## src/rtl/hazard_pkg.sv

```systemverilog
// Shared types for the pipeline hazard controller: FSM states, forward selects
// and the bundle of stall/flush controls driven each cycle.
package hazard_pkg;

    typedef enum logic [1:0] {
        RUN    = 2'd0,
        ISTALL = 2'd1,
        DSTALL = 2'd2
    } state_t;

    localparam logic [1:0] FWD_RF  = 2'b00;
    localparam logic [1:0] FWD_WB  = 2'b01;
    localparam logic [1:0] FWD_MEM = 2'b10;

    typedef struct packed {
        logic stall_fetch;
        logic stall_dec;
        logic flush_dec;
        logic flush_exec;
        logic stall_pipe;
        logic icache_abort;
    } ctrl_t;

endpackage

```

## src/rtl/hazard_unit_if.sv

```systemverilog
// Datapath <-> hazard unit signal bundle; master is the datapath side,
// slave is the hazard unit.
interface hazard_unit_if #(
    parameter int REG_ADDR_W = 5,
    parameter int CNT_WIDTH  = 32
);
    logic [REG_ADDR_W-1:0] i_rs1_addr_dec;
    logic [REG_ADDR_W-1:0] i_rs2_addr_dec;
    logic [REG_ADDR_W-1:0] i_rs1_addr_exec;
    logic [REG_ADDR_W-1:0] i_rs2_addr_exec;
    logic [REG_ADDR_W-1:0] i_rd_addr_exec;
    logic [REG_ADDR_W-1:0] i_rd_addr_mem;
    logic [REG_ADDR_W-1:0] i_rd_addr_wb;
    logic                  i_reg_we_mem;
    logic                  i_reg_we_wb;
    logic                  i_pc_src_exec;
    logic                  i_load_instr_exec;
    logic                  i_icache_miss;
    logic                  i_dcache_miss;

    logic                  o_stall_fetch;
    logic                  o_stall_dec;
    logic                  o_flush_dec;
    logic                  o_flush_exec;
    logic                  o_stall_pipe;
    logic [1:0]            o_forward_rs1;
    logic [1:0]            o_forward_rs2;
    logic                  o_icache_abort;
    logic [CNT_WIDTH-1:0]  o_stall_cycles;
    logic [CNT_WIDTH-1:0]  o_flush_count;

    modport master (
        output i_rs1_addr_dec, i_rs2_addr_dec, i_rs1_addr_exec, i_rs2_addr_exec,
               i_rd_addr_exec, i_rd_addr_mem, i_rd_addr_wb, i_reg_we_mem, i_reg_we_wb,
               i_pc_src_exec, i_load_instr_exec, i_icache_miss, i_dcache_miss,
        input  o_stall_fetch, o_stall_dec, o_flush_dec, o_flush_exec, o_stall_pipe,
               o_forward_rs1, o_forward_rs2, o_icache_abort, o_stall_cycles, o_flush_count
    );

    modport slave (
        input  i_rs1_addr_dec, i_rs2_addr_dec, i_rs1_addr_exec, i_rs2_addr_exec,
               i_rd_addr_exec, i_rd_addr_mem, i_rd_addr_wb, i_reg_we_mem, i_reg_we_wb,
               i_pc_src_exec, i_load_instr_exec, i_icache_miss, i_dcache_miss,
        output o_stall_fetch, o_stall_dec, o_flush_dec, o_flush_exec, o_stall_pipe,
               o_forward_rs1, o_forward_rs2, o_icache_abort, o_stall_cycles, o_flush_count
    );

endinterface

```

## src/rtl/hazard_unit_forward_select.sv

```systemverilog
// Operand bypass select for one execute-stage source register.
// Combinational, no state; the MEM-stage result wins over the WB-stage result.
module forward_select
    import hazard_pkg::*;
#(
    parameter int REG_ADDR_W = 5
) (
    input  logic [REG_ADDR_W-1:0] rs,
    input  logic [REG_ADDR_W-1:0] rd_mem,
    input  logic                  we_mem,
    input  logic [REG_ADDR_W-1:0] rd_wb,
    input  logic                  we_wb,
    output logic [1:0]            sel
);
    logic rs_nz;

    // x0 is hardwired to zero, so it is never bypassed
    assign rs_nz = |rs;

    always_comb begin
        sel = FWD_RF;
        if (we_mem && rs_nz && (rd_mem == rs)) begin
            sel = FWD_MEM;
        end else if (we_wb && rs_nz && (rd_wb == rs)) begin
            sel = FWD_WB;
        end
    end

endmodule

```

## src/rtl/hazard_unit.sv

```systemverilog
// Stall/flush/forward controller for the 5-stage pipeline with I/D-miss FSM and perf counters.
// Latency: controls are combinational (Mealy); counters update one cycle later; no backpressure of its own.
module hazard_unit
    import hazard_pkg::*;
#(
    parameter int REG_ADDR_W = 5,
    parameter int CNT_WIDTH  = 32
) (
    input  logic         i_clk,
    input  logic         i_arst,
    hazard_unit_if.slave hif
);
    state_t               state_q;
    state_t               state_nxt;
    ctrl_t                ctrl;
    logic                 lw_hazard;
    logic [1:0]           fwd_rs1;
    logic [1:0]           fwd_rs2;
    logic [CNT_WIDTH-1:0] stall_cnt_q;
    logic [CNT_WIDTH-1:0] flush_cnt_q;

    forward_select #(.REG_ADDR_W(REG_ADDR_W)) u_fwd_rs1 (
        .rs     (hif.i_rs1_addr_exec),
        .rd_mem (hif.i_rd_addr_mem),
        .we_mem (hif.i_reg_we_mem),
        .rd_wb  (hif.i_rd_addr_wb),
        .we_wb  (hif.i_reg_we_wb),
        .sel    (fwd_rs1)
    );

    forward_select #(.REG_ADDR_W(REG_ADDR_W)) u_fwd_rs2 (
        .rs     (hif.i_rs2_addr_exec),
        .rd_mem (hif.i_rd_addr_mem),
        .we_mem (hif.i_reg_we_mem),
        .rd_wb  (hif.i_rd_addr_wb),
        .we_wb  (hif.i_reg_we_wb),
        .sel    (fwd_rs2)
    );

    assign lw_hazard = hif.i_load_instr_exec && (hif.i_rd_addr_exec != '0) &&
                       ((hif.i_rd_addr_exec == hif.i_rs1_addr_dec) ||
                        (hif.i_rd_addr_exec == hif.i_rs2_addr_dec));

    always_ff @(posedge i_clk or negedge i_arst) begin
        if (!i_arst) begin
            state_q <= RUN;
        end else begin
            state_q <= state_nxt;
        end
    end

    // A D-miss freezes everything in every state, so the branch stays in execute until it clears
    always_comb begin
        ctrl      = '0;
        state_nxt = RUN;
        if (hif.i_dcache_miss) begin
            ctrl.stall_fetch = 1'b1;
            ctrl.stall_dec   = 1'b1;
            ctrl.stall_pipe  = 1'b1;
            state_nxt        = DSTALL;
        end else if (hif.i_pc_src_exec) begin
            ctrl.flush_dec    = 1'b1;
            ctrl.flush_exec   = 1'b1;
            ctrl.icache_abort = hif.i_icache_miss;
        end else if (hif.i_icache_miss) begin
            ctrl.stall_fetch = 1'b1;
            ctrl.stall_dec   = 1'b1;
            ctrl.flush_exec  = 1'b1;
            state_nxt        = ISTALL;
        end else if (lw_hazard) begin
            ctrl.stall_fetch = 1'b1;
            ctrl.stall_dec   = 1'b1;
            ctrl.flush_exec  = 1'b1;
        end

        unique case (state_q)
            RUN, DSTALL: ;
            ISTALL: begin
                // An older branch resolving while a refill is pending makes the refill wrong-path
                if (!hif.i_dcache_miss && hif.i_pc_src_exec) begin
                    ctrl.icache_abort = 1'b1;
                end
            end
            default: state_nxt = RUN;
        endcase
    end

    always_ff @(posedge i_clk or negedge i_arst) begin
        if (!i_arst) begin
            stall_cnt_q <= '0;
            flush_cnt_q <= '0;
        end else begin
            if (ctrl.stall_dec && !(&stall_cnt_q)) begin
                stall_cnt_q <= stall_cnt_q + 1'b1;
            end
            if (ctrl.flush_dec && !(&flush_cnt_q)) begin
                flush_cnt_q <= flush_cnt_q + 1'b1;
            end
        end
    end

    assign hif.o_stall_fetch  = i_arst & ctrl.stall_fetch;
    assign hif.o_stall_dec    = i_arst & ctrl.stall_dec;
    assign hif.o_flush_dec    = i_arst & ctrl.flush_dec;
    assign hif.o_flush_exec   = i_arst & ctrl.flush_exec;
    assign hif.o_stall_pipe   = i_arst & ctrl.stall_pipe;
    assign hif.o_icache_abort = i_arst & ctrl.icache_abort;
    assign hif.o_forward_rs1  = i_arst ? fwd_rs1 : FWD_RF;
    assign hif.o_forward_rs2  = i_arst ? fwd_rs2 : FWD_RF;
    assign hif.o_stall_cycles = stall_cnt_q;
    assign hif.o_flush_count  = flush_cnt_q;

endmodule
```

## src/flat_wrapper.sv

```systemverilog
// flat-port wrapper written by rule: the top's interface ports become plain ports
module hazard_unit_flat import hazard_pkg::*;
#(
    parameter int REG_ADDR_W = 5,
    parameter int CNT_WIDTH  = 32
)
  (i_clk, i_arst, hif_i_rs1_addr_dec, hif_i_rs2_addr_dec, hif_i_rs1_addr_exec, hif_i_rs2_addr_exec, hif_i_rd_addr_exec, hif_i_rd_addr_mem, hif_i_rd_addr_wb, hif_i_reg_we_mem, hif_i_reg_we_wb, hif_i_pc_src_exec, hif_i_load_instr_exec, hif_i_icache_miss, hif_i_dcache_miss, hif_o_stall_fetch, hif_o_stall_dec, hif_o_flush_dec, hif_o_flush_exec, hif_o_stall_pipe, hif_o_forward_rs1, hif_o_forward_rs2, hif_o_icache_abort, hif_o_stall_cycles, hif_o_flush_count);
  hazard_unit_if #(.REG_ADDR_W(REG_ADDR_W), .CNT_WIDTH(CNT_WIDTH)) hif_i ();
  input  logic i_clk;
  input  logic i_arst;
  input wire logic [$bits(hif_i.i_rs1_addr_dec)-1:0] hif_i_rs1_addr_dec;
  input wire logic [$bits(hif_i.i_rs2_addr_dec)-1:0] hif_i_rs2_addr_dec;
  input wire logic [$bits(hif_i.i_rs1_addr_exec)-1:0] hif_i_rs1_addr_exec;
  input wire logic [$bits(hif_i.i_rs2_addr_exec)-1:0] hif_i_rs2_addr_exec;
  input wire logic [$bits(hif_i.i_rd_addr_exec)-1:0] hif_i_rd_addr_exec;
  input wire logic [$bits(hif_i.i_rd_addr_mem)-1:0] hif_i_rd_addr_mem;
  input wire logic [$bits(hif_i.i_rd_addr_wb)-1:0] hif_i_rd_addr_wb;
  input wire logic [$bits(hif_i.i_reg_we_mem)-1:0] hif_i_reg_we_mem;
  input wire logic [$bits(hif_i.i_reg_we_wb)-1:0] hif_i_reg_we_wb;
  input wire logic [$bits(hif_i.i_pc_src_exec)-1:0] hif_i_pc_src_exec;
  input wire logic [$bits(hif_i.i_load_instr_exec)-1:0] hif_i_load_instr_exec;
  input wire logic [$bits(hif_i.i_icache_miss)-1:0] hif_i_icache_miss;
  input wire logic [$bits(hif_i.i_dcache_miss)-1:0] hif_i_dcache_miss;
  output wire logic [$bits(hif_i.o_stall_fetch)-1:0] hif_o_stall_fetch;
  output wire logic [$bits(hif_i.o_stall_dec)-1:0] hif_o_stall_dec;
  output wire logic [$bits(hif_i.o_flush_dec)-1:0] hif_o_flush_dec;
  output wire logic [$bits(hif_i.o_flush_exec)-1:0] hif_o_flush_exec;
  output wire logic [$bits(hif_i.o_stall_pipe)-1:0] hif_o_stall_pipe;
  output wire logic [$bits(hif_i.o_forward_rs1)-1:0] hif_o_forward_rs1;
  output wire logic [$bits(hif_i.o_forward_rs2)-1:0] hif_o_forward_rs2;
  output wire logic [$bits(hif_i.o_icache_abort)-1:0] hif_o_icache_abort;
  output wire logic [$bits(hif_i.o_stall_cycles)-1:0] hif_o_stall_cycles;
  output wire logic [$bits(hif_i.o_flush_count)-1:0] hif_o_flush_count;
  assign hif_i.i_rs1_addr_dec = hif_i_rs1_addr_dec;
  assign hif_i.i_rs2_addr_dec = hif_i_rs2_addr_dec;
  assign hif_i.i_rs1_addr_exec = hif_i_rs1_addr_exec;
  assign hif_i.i_rs2_addr_exec = hif_i_rs2_addr_exec;
  assign hif_i.i_rd_addr_exec = hif_i_rd_addr_exec;
  assign hif_i.i_rd_addr_mem = hif_i_rd_addr_mem;
  assign hif_i.i_rd_addr_wb = hif_i_rd_addr_wb;
  assign hif_i.i_reg_we_mem = hif_i_reg_we_mem;
  assign hif_i.i_reg_we_wb = hif_i_reg_we_wb;
  assign hif_i.i_pc_src_exec = hif_i_pc_src_exec;
  assign hif_i.i_load_instr_exec = hif_i_load_instr_exec;
  assign hif_i.i_icache_miss = hif_i_icache_miss;
  assign hif_i.i_dcache_miss = hif_i_dcache_miss;
  assign hif_o_stall_fetch = hif_i.o_stall_fetch;
  assign hif_o_stall_dec = hif_i.o_stall_dec;
  assign hif_o_flush_dec = hif_i.o_flush_dec;
  assign hif_o_flush_exec = hif_i.o_flush_exec;
  assign hif_o_stall_pipe = hif_i.o_stall_pipe;
  assign hif_o_forward_rs1 = hif_i.o_forward_rs1;
  assign hif_o_forward_rs2 = hif_i.o_forward_rs2;
  assign hif_o_icache_abort = hif_i.o_icache_abort;
  assign hif_o_stall_cycles = hif_i.o_stall_cycles;
  assign hif_o_flush_count = hif_i.o_flush_count;
  hazard_unit #(.REG_ADDR_W(REG_ADDR_W), .CNT_WIDTH(CNT_WIDTH)) u_core (.i_clk(i_clk), .i_arst(i_arst), .hif(hif_i));
endmodule
```

## config.mk

```make
export PLATFORM = asap7
export DESIGN_NAME = hazard_unit_flat
export DESIGN_NICKNAME = d
export VERILOG_FILES = /design/src/rtl/hazard_pkg.sv /design/src/rtl/hazard_unit_if.sv /design/src/rtl/hazard_unit_forward_select.sv /design/src/rtl/hazard_unit.sv /design/src/flat_wrapper.sv
export SDC_FILE = /design/constraint.sdc
export NUM_CORES = 1
export LEC_CHECK = 0
export BUFFER_PORTS_ARGS = -buffer_cell BUFx4_ASAP7_75t_R
export CAP_MARGIN = 10
export CORE_MARGIN = 1
export CORE_UTILIZATION = 35
export CORNER = BC
export CTS_CLUSTER_DIAMETER = 10
export DETAILED_ROUTE_END_ITERATION = 8
export GPL_TIMING_DRIVEN = 0
export SLEW_MARGIN = 30
export SYNTH_ARGS = -nofsm -noshare
export SYNTH_HDL_FRONTEND = slang
export SYNTH_SLANG_ARGS = --single-unit
```

## constraint.sdc

```tcl
# times in ps, capacitances in fF
create_clock -name i_clk -period 488 [get_ports i_clk]
set_input_delay 73.2 -clock i_clk [delete_from_list [all_inputs] [get_ports i_clk]]
set_output_delay 73.2 -clock i_clk [all_outputs]
set_load 3 [all_outputs]
```

==> impl_results.md, run 1 <==
- Register Area: 25.0 sq um
- Final core utilization: 47.2%
- Post-DP Area: 74.5 sq um
- Hpwl dp: 948 um
- Hold_buf cts: 0
- Placed Instances: 658
- Min-delay worst type: reg -> reg
- Sw Ratio: 33.8%
- Final Hold Viols: 0
- Worst Path Buf+Inv: 3
- Num CTS Buffers: 9
- Ant. Diodes: 0
- Fillcell total: 840
- Critical path's slowest cell: OR5x1
- CTS sink count: 66
- Fin crit period: 304 ps
- Die height: 14.8 um
- Worst path max stage delay: 37 ps
- Status: complete, no violations
- RSZ-0062 raised after global routing: false
- Reg clk slew, reported paths: 17 ps
- # setup viols final: 0
- Mean Syn Cell Area: 0.149 sq um
- Most frequent cell after synthesis: INVx1
- Most frequent CP cell: BUFx4
- Synthesized area: 57.1 sq um
- Post-synthesis sequential area ratio: 43.8%
- Synthesized flop and latch total: 66
- CP Launch Type: input port
- Final period util: 62.3%
- CP top delay family: simple AND/OR/NAND/NOR gates
- Post-CTS Setup Inserts: 0
- Max clock buf depth: 2
- Fin Clk Skew: 3.28 ps
- CP required: 415 ps
- Critical path, cell by cell: BUFx4 > XOR2x2 > OR5x1 > AO21x1 > NAND2x1 > AND2x2 > BUFx2 > BUFx4
- Pins Over Slew Limit: 0
- Vias in the first global route: 4073
- Yosys warnings: 1
- Later-pin clock latency in the skew report: 47 ps
- Crit path kind: in -> out
- Nets: 618
- Pwr per Cell Area: 9100 nW/um^2
- Die area: 218 sq um
- First-pass GRT wire length: 1900 um
- Max_slew headroom: 57.0%
- Kind of end point of the critical path: output port
- Final wirelength: 1200 um
- Antenna Violating Nets Remaining: 0
- DR iter-0 viols: 85
- Async S/R FF share, synth: 100%
- Mapped Cells: 383
- Post-Layout Inst Area: 76.3 sq um
- Gr ovfl total: 0
- Max Cap Viol: 0
- I/O pin count: 117
- Worst-path fanout max: 3
- Row count: 47
- Htree depth: 3
- P_sw: 235 uW
- Worst EP arrival: 231 ps
- DIE WIDTH: 14.8 um
- P_int: 459 uW
- Ranking of synthesized cells by area: DFFASRHQNx1 (44%), XNOR2x2 (16%), INVx1 (5.4%)
- Vias per cell: 6.17
- TNS Setup: 0 ps
- Vias: 4157
- Drt wl/cell: 1.78 um
- Worst IR Drop VDD: 2.30 mV
- FF-to-FF setup slack: 220 ps
- Leak: 45.0 nW
- Top_reg_cell synth: DFFASRHQNx1
- Reg power frac: 38.6%
- Fin cells: 674
- # port buffers: 116
- CTS tree: built
- Yosys top cell area share: 43.8%
- Largest net degree at the start of global routing: 75
- Area leader, netlist: DFFASRHQNx1
- Synth-to-layout area growth: 33.6%
- DRC Markers: 0
- Initial core utilization: 35.3%
- CTS resizes: 0
- Commonest cells in the netlist: INVx1 (70), DFFASRHQNx1 (66), XNOR2x2 (57)
- Global placement routability congestion: 0.548
- Comb pwr share: 38.8%
- Clock Tree Root: BUFx4
- Tot GR Track Use: 6.91%
- First-pass iteration count of the detailed router: 3
- Fmax: 3290 MHz
- Share of layout cells above drive strength 1: 42.1%
- Worst Max-Slew Pin Slew: 138 ps
- Netlist cell types: 32
- WHS: 42.8 ps
- Multi-input gate area: 28.4 sq um
- Clock power share: 22.6%
- Core Area: 162 sq um
-- final cells by class --
| cell class | instances | share of cell area, % |
|---|---|---|
| buffer | 6 | 0.765 |
| clock buffer | 13 | 2.01 |
| clock inverter | 3 | 0.325 |
| inverter | 70 | 4.01 |
| multi-input combinational | 240 | 37.2 |
| sequential | 66 | 32.8 |
| tap | 94 | 3.59 |
| tie | 66 | 3.78 |
| timing repair buffer | 116 | 15.5 |
-- metal layers --
metal	routed length, um	GRT usage (%)
M2	433	14.0
M3	576	13.7
M4	122	3.32
M5	65	3.00
M6	0	0
M7	0	0
-- through the flow --
| stage | setup WS (ps) | total power, mW |
|---|---|---|
| 5_1_grt | 180 | 0.719 |
| 3_3_place_gp | 184 | 0.542 |
| 4_1_cts | 183 | 0.701 |
| 3_5_place_dp | 183 | 0.544 |
| 2_1_floorplan | 218 | 0.440 |
| 6_report | 184 | 0.694 |
-- kinds of logic after synthesis --
group           share of synthesized area, %
compound gates                          6.16
simple gates                            24.1
flops                                   43.8
other cells                           0.0766
buf+inv                                 6.39
xor+xnor                                19.4
-- layout by cell type (no fill, tap or decap), types with 2 or more instances in the layout --
| master | instances |
|---|---|
| AND5x1 | 4 |
| OR3x1 | 31 |
| OAI21x1 | 8 |
| OR5x1 | 18 |
| OR2x2 | 7 |
| NAND2x1 | 7 |
| AO21x1 | 3 |
| OR4x2 | 2 |
| NOR2x1 | 15 |
| AND2x2 | 16 |
| BUFx2 | 4 |
| XNOR2x2 | 57 |
| DFFASRHQNx1 | 66 |
| BUFx3 | 2 |
| AND4x1 | 7 |
| INVx1 | 70 |
| INVx3 | 2 |
| XOR2x2 | 10 |
| NAND3x1 | 2 |
| AOI21x1 | 8 |
| OR4x1 | 20 |
| OA211x2 | 2 |
| NOR3x1 | 4 |
| OA21x2 | 9 |
| TIEHIx1 | 66 |
| BUFx12 | 2 |
| BUFx4 | 125 |
| XNOR2x1 | 2 |
| AND3x1 | 4 |
-- worst paths after layout --
kind | start | endpoint | depth (start not counted)
min in group asynchronous | i_arst | u_core.hif.o_stall_cycles[2]$_DFFE_PN0P_ | 1
worst min register to register | u_core.hif.o_flush_count[24]$_DFFE_PN0P_ | u_core.hif.o_flush_count[24]$_DFFE_PN0P_ | 1
worst max register to register | u_core.hif.o_stall_cycles[15]$_DFFE_PN0P_ | u_core.hif.o_stall_cycles[12]$_DFFE_PN0P_ | 8
max in group asynchronous | i_arst | u_core.hif.o_flush_count[9]$_DFFE_PN0P_ | 1
worst max-delay path | hif_i_rd_addr_exec[2] | hif_o_stall_fetch | 8
worst min-delay path | u_core.hif.o_flush_count[24]$_DFFE_PN0P_ | u_core.hif.o_flush_count[24]$_DFFE_PN0P_ | 1
-- power by group through the flow --
stage | Sequential (mW) | Clock [mW] | Combinational [mW]
floorplan | 0.267 | 0 | 0.173
global placement | 0.272 | 0 | 0.270
detailed placement | 0.273 | 0 | 0.272
CTS | 0.268 | 0.161 | 0.272
global route | 0.271 | 0.167 | 0.281
finish | 0.268 | 0.157 | 0.269
-- registers in the layout, indices dropped and copies added (netlist names) --
register and flops:
u_core.state_q 2, u_core.hif.o_flush_count 32, u_core.hif.o_stall_cycles 32
Note: power is estimated with default switching activity, not from simulation.
==> run 2: changes to the inputs <==
--- a/config.mk
+++ b/config.mk
@@ -5,6 +5,7 @@
 export SDC_FILE = /design/constraint.sdc
 export NUM_CORES = 1
 export LEC_CHECK = 0
+export ABC_AREA = 1
 export BUFFER_PORTS_ARGS = -buffer_cell BUFx4_ASAP7_75t_R
 export CAP_MARGIN = 10
 export CORE_MARGIN = 1
==> constraint.sdc (replaced) <==
# times in ps, capacitances in fF
create_clock -name i_clk -period 250 [get_ports i_clk]
set_input_delay 37.5 -clock i_clk [delete_from_list [all_inputs] [get_ports i_clk]]
set_output_delay 37.5 -clock i_clk [all_outputs]
set_load 3 [all_outputs]
==> run 2 against run 1 <==
Effect of this change: the flow now finishes with violations (negative hold slack); critical endpoint unchanged; cell count grew 34%; sequential cell count is the same; non-clock buffer count grew 24; first-iteration DRC count shrank 29%; sequential power grew 84%; wire length grew 39%; critical path depth grew 3.
==> impl_results.md, run 2 <==
- Mapped Cells: 586
- Pwr per Cell Area: 15500 nW/um^2
- Ranking of synthesized cells by area: DFFASRHQNx1 (33%), XOR2x2 (11%), NAND2x1 (11%)
- Placed Instances: 875
- Synthesized flop and latch total: 66
- Netlist cell types: 29
- I/O pin count: 117
- DR iter-0 viols: 60
- Yosys warnings: 1
- Fin crit period: 246 ps
- Final wirelength: 1670 um
- Top Metal Used: M5
- Hpwl dp: 1310 um
- Clock power share: 17.4%
- Pins Over Slew Limit: 0
- # port buffers: 116
- Die area: 282 sq um
- CTS tree: built
- Comb pwr share: 50.2%
- Most frequent cells in the layout: BUFx4 (124), NAND2x1 (93), INVx1 (86)
- Final Hold Viols: 1
- Reg power frac: 32.4%
- Nets: 836
- Core Area: 215 sq um
- P_sw: 611 uW
- Async S/R FF share, synth: 100%
- Fin Clk Skew: 3.75 ps
- Critical path, cell by cell: BUFx4 > XOR2x2 > NOR2x2 > NAND3x1 > NAND2x1 > AOI21x1 > AOI21x1 > BUFx6f > AND2x2 > BUFx2 > BUFx4
- Final Total Pwr: 1.52 mW
- First-pass iteration count of the detailed router: 4
- Num CTS Buffers: 9
- Final period util: 98.6%
- Worst Max-Slew Pin Slew: 146 ps
- Commonest cells in the netlist: NAND2x1 (94), INVx1 (87), NOR2x1 (75)
- M3 WL: 888 um
- Post-DP Area: 94.4 sq um
- P_int: 909 uW
- Max clock buf depth: 2
- Initial core utilization: 35.6%
- Vias in the first global route: 5568
- Post-Layout Inst Area: 97.8 sq um
- CTS sink count: 66
- Drt wl/cell: 1.84 um
- CP Launch Type: input port
- Final core utilization: 45.5%
- RSZ-0062 raised after global routing: true
- WL M4: 110 um
- Share of layout cells above drive strength 1: 35.6%
- First-pass GRT wire length: 2720 um
- Crit path kind: in -> out
- Top_reg_cell synth: DFFASRHQNx1
- Most common cell after layout, fill and taps aside: BUFx4
- Row count: 54
- Most frequent cell after synthesis: NAND2x1
- Vias per cell: 6.14
- Yosys top cell area share: 32.7%
- Worst-path fanout max: 3
- WHS: -1.60 ps
- Later-pin clock latency in the skew report: 48 ps
- Fin cells: 906
- Largest net degree at the start of global routing: 73
- Antenna Violating Nets Remaining: 0
- Worst path max stage delay: 26 ps
- DIE WIDTH: 16.8 um
- Mean Syn Cell Area: 0.131 sq um
- Global placement routability congestion: 0.544
- CP top delay family: buffers and inverters
- Setup WS post-layout: 3.62 ps
- Synthesized area: 76.6 sq um
- Area leader, netlist: DFFASRHQNx1
- Leak: 60.0 nW
- Kind of end point of the critical path: output port
- Post-synthesis sequential area ratio: 32.7%
- Worst Path Buf+Inv: 4
- Placement Setup Slack: -36.0 ps
- Gr ovfl total: 0
- Worst EP arrival: 209 ps
- Tot GR Track Use: 7.41%
- Htree depth: 3
- Routed M2 length: 588 um
- Sw Ratio: 40.2%
- CP required: 213 ps
- Critical path's slowest cell: XOR2x2
- Max Cap Viol: 0
- Max_slew headroom: 54.5%
- Synth-to-layout area growth: 27.7%
- Ant. Diodes: 0
- DRC Markers: 0
- Fmax: 4060 MHz
- Die height: 16.8 um
- Worst IR Drop VDD: 4.69 mV
- Min-delay worst type: in -> async
- Vias: 5559
- # setup viols final: 0
- Reg clk slew, reported paths: 18 ps
- Status: finished with violations
- Failing checks: negative hold slack
- Clock Tree Root: BUFx4
run 2: cell type report:
class	instances	area, sq um
clock buffers	12	1.14
repair buffers	131	13.2
well taps	108	3.15
plain buffers	15	1.44
fillers	1128	117
multi-input cells	414	46.7
flip-flops and latches	66	25.0
tie cells	66	2.89
inverters	90	4.01
clock inverters	4	0.335
run 2: kinds of logic after synthesis:
group                  synth area share [%]
AND/OR/NAND/NOR                        38.8
buffers and inverters                  6.74
flip-flops                             32.7
XOR/XNOR                               13.0
AO/OA/AOI/OAI                          8.76
other                                0.0571
run 2: power groups by stage:
stage | clock (mW) | combinational (mW) | sequential (mW)
5_1_grt | 0.285 | 0.801 | 0.497
4_1_cts | 0.273 | 0.763 | 0.493
3_5_place_dp | 0 | 0.723 | 0.514
2_1_floorplan | 0 | 0.507 | 0.505
3_3_place_gp | 0 | 0.716 | 0.511
6_report | 0.264 | 0.764 | 0.492
run 2: metal layers:
layer  global-route usage (%)  vias up
M1                          -     2174
M5                       2.32        0
M3                       16.5      244
M2                       14.6     3047
M4                       2.38       94
M7                          0        -
M6                          0        0
run 2: repair_timing:
action                                  4_1_cts  5_1_grt
setup buffers                                 8        6
endpoints found under the setup margin       58       39
endpoints found under the hold margin         0        2
cloned                                        0        0
pin swaps                                     2        5
gates resized for setup                       9       11
hold buffers                                  0        1
run 2: worst paths after layout:
kind | start | endpoint | slack, ps | cells after the start
max reg2reg | u_core.hif.o_flush_count[0]$_DFFE_PN0P_ | u_core.hif.o_flush_count[3]$_DFFE_PN0P_ | 7 | 11
min in group i_clk | hif_i_dcache_miss | u_core.state_q[1]$_DFF_PN0_ | 11 | 2
max | hif_i_rd_addr_exec[4] | hif_o_stall_fetch | 4 | 11
min reg2reg | u_core.hif.o_flush_count[31]$_DFFE_PN0P_ | u_core.hif.o_flush_count[31]$_DFFE_PN0P_ | 38 | 1
max in group asynchronous | i_arst | u_core.hif.o_flush_count[4]$_DFFE_PN0P_ | 207 | 2
min | i_arst | u_core.hif.o_flush_count[5]$_DFFE_PN0P_ | -2 | 1
run 2: through the flow:
step	TNS (ps)	hold slack, ps
finish	0	-1.60
global route	-0.684	3.46
CTS	0	4.66
detailed placement	-622	37.6
global placement	-526	36.8
floorplan	0	20.6
run 2: worst register-to-register path, delay by kind of cell (launching register included):
family / cells / stage delay, ps
simple gates: 8 / 137
flops: 1 / 48
buf+inv: 3 / 46
==> run 3: changes to the inputs <==
--- a/config.mk
+++ b/config.mk
@@ -9,11 +9,12 @@
 export BUFFER_PORTS_ARGS = -buffer_cell BUFx4_ASAP7_75t_R
 export CAP_MARGIN = 10
 export CORE_MARGIN = 1
-export CORE_UTILIZATION = 35
+export CORE_UTILIZATION = 52
 export CORNER = BC
 export CTS_CLUSTER_DIAMETER = 10
 export DETAILED_ROUTE_END_ITERATION = 8
 export GPL_TIMING_DRIVEN = 0
+export PLACE_DENSITY = 0.8
 export SLEW_MARGIN = 30
 export SYNTH_ARGS = -nofsm -noshare
 export SYNTH_HDL_FRONTEND = slang
==> run 3 against run 2 <==
Effect of this change: the run now ends clean; combinational power barely moved; non-clock buffer count shrank 1; clock power increased by 4%; wire length fell by 6.8%; sequential power is essentially flat; worst hold slack improved by 8.2 ps; setup slack gained 2.4 ps; cell count shrank 2.3%; register-to-register slack hardly changed; via count rose by 0.52%; sequential cell count is the same; largest power group unchanged.
==> impl_results.md, run 3 (synthesis gave the netlist of run 2 again) <==
- Status: complete, no violations
- Max_slew headroom: 51.1%
- Share of layout cells above drive strength 1: 35.3%
- # setup viols final: 0
- Pwr per Cell Area: 15700 nW/um^2
- Worst setup path startpoint: u_core.hif.o_flush_count[1]$_DFFE_PN0P_
- Min-delay worst type: in -> async
- Routed M2 length: 581 um
- Row count: 44
- Grt peak-use layer: M2
- DIE WIDTH: 14.1 um
- Multi-input gate area: 46.6 sq um
- Vias in the first global route: 5326
- M3 WL: 722 um
- Sw Ratio: 40.8%
- Fmax: 4100 MHz
- CTS sink count: 66
- First-pass iteration count of the detailed router: 4
- Worst IR Drop VDD: 4.36 mV
- # port buffers: 116
- Register Area: 25.0 sq um
- Later-pin clock latency in the skew report: 48 ps
- WL M4: 198 um
- WHS: 6.56 ps
- Crit path kind: reg -> reg
- Core Area: 144 sq um
- Tot GR Track Use: 9.77%
- Leak: 60.0 nW
- Most frequent cells in the layout: BUFx4 (124), NAND2x1 (93), INVx1 (86)
- Final Total Pwr: 1.53 mW
- Setup WS post-layout: 6.02 ps
- Max Cap Viol: 0
- Reg power frac: 32.1%
- Num CTS Buffers: 9
- Global placement routability congestion: 0.613
- Ant. Diodes: 0
- Comb pwr share: 50.0%
- Placed Instances: 855
- Initial core utilization: 53.3%
- Die area: 200 sq um
- Clock Tree Root: BUFx4
- Worst EP arrival: 279 ps
- I/O pin count: 117
- Pins Over Slew Limit: 0
- Most common cell after layout, fill and taps aside: BUFx4
- DRC Markers: 0
- M2 Use GR: 22.4%
- Max clock buf depth: 2
- Vias: 5588
- Vias per cell: 6.31
- Final period util: 97.6%
- Kind of end point of the critical path: flop
- P_int: 906 uW
- Drt wl/cell: 1.75 um
- Largest net degree at the start of global routing: 73
- P_sw: 623 uW
- Grt M4 use: 3.87%
- First-pass GRT wire length: 2500 um
- Fillcell total: 746
- Htree depth: 3
- Fin Clk Skew: 3.37 ps
- Worst Max-Slew Pin Slew: 157 ps
- Nets: 835
- Fin cells: 885
- Gr ovfl total: 0
- CP required: 285 ps
- CP Launch Type: flop
- Placement Setup Slack: -34.0 ps
- Final wirelength: 1550 um
- M3 GRT Util: 18.9%
- Die height: 14.1 um
- Synth-to-layout area growth: 26.8%
- Antenna Violating Nets Remaining: 0
- Fin crit period: 244 ps
- RSZ-0062 raised after global routing: true
- Final Hold Viols: 0
- DR iter-0 viols: 51
- Reg clk slew, reported paths: 19 ps
- CTS tree: built
- Hpwl dp: 1210 um
- Worst R2R Start: u_core.hif.o_flush_count[1]$_DFFE_PN0P_
- Clock power share: 17.9%
- Worst-path fanout max: 7
- TNS Setup: 0 ps
[run 3: cell count changes in the layout (fill, tap and decap cells not counted)]
cell    delta
BUFx2      -5
BUFx3      +1
BUFx4f     +1
BUFx5      -1
INVx4      +1
INVx5      +2
NOR2x1     +2
NOR2x2     -2
[run 3: stage by stage]
stage	utilization [%]	area, sq um
finish	67.6	97.1
global route	67.6	97.1
CTS	67.1	96.4
detailed placement	65.3	93.8
global placement	65.3	93.8
floorplan	-	79.4
[run 3: worst max-delay path, cell delays in order (launching register included)]
cell	delay, ps
DFFASRHQNx1	47
NOR2x1	18
AND4x1	15
BUFx3	18
NAND2x2	16
NOR2x1	30
NAND2x2	23
NOR2x1	17
NAND2x1	16
XOR2x2	27
[run 3: area by class of cell]
type | instances | share of cell area (%)
clock buffers | 9 | 0.946
flip-flops and latches | 66 | 25.8
well taps | 88 | 2.64
clock inverters | 7 | 0.646
tie cells | 66 | 2.97
multi-input cells | 414 | 47.9
plain buffers | 14 | 1.35
repair buffers | 131 | 13.6
inverters | 90 | 4.13
[run 3: power by group through the flow]
stage	Combinational, mW	Sequential [mW]	Clock, mW
3_5_place_dp	0.718	0.513	0
4_1_cts	0.758	0.492	0.276
5_1_grt	0.796	0.495	0.289
6_report	0.764	0.491	0.274
2_1_floorplan	0.507	0.505	0
3_3_place_gp	0.712	0.511	0
[run 3: path summary, 6_finish.rpt]
check                                                                 end  slack [ps]  depth (start not counted)
worst min register to register   u_core.hif.o_flush_count[31]$_DFFE_PN0P_          37                          1
min in group i_clk                            u_core.state_q[1]$_DFF_PN0_           9                          2
worst max-delay path             u_core.hif.o_flush_count[22]$_DFFE_PN0P_           6                          9
worst max register to register   u_core.hif.o_flush_count[22]$_DFFE_PN0P_           6                          9
worst min-delay path            u_core.hif.o_stall_cycles[18]$_DFFE_PN0P_           7                          1
max in group asynchronous        u_core.hif.o_flush_count[22]$_DFFE_PN0P_         209                          1
[run 3: routing by layer]
metal,up-vias,share of wire [%]
M1,2172,-
M2,3031,37
M3,325,47
M4,60,13
M5,0,3.2
M6,0,0
M7,-,0
[run 3: repair_timing]
| action | in CTS | in global routing |
|---|---|---|
| setup buffers | 8 | 7 |
| hold endpoints to repair | 0 | 0 |
| gates resized for setup | 9 | 8 |
| endpoints found under the setup margin | 57 | 41 |
| pin swaps | 2 | 4 |
| hold buffers | 0 | 0 |
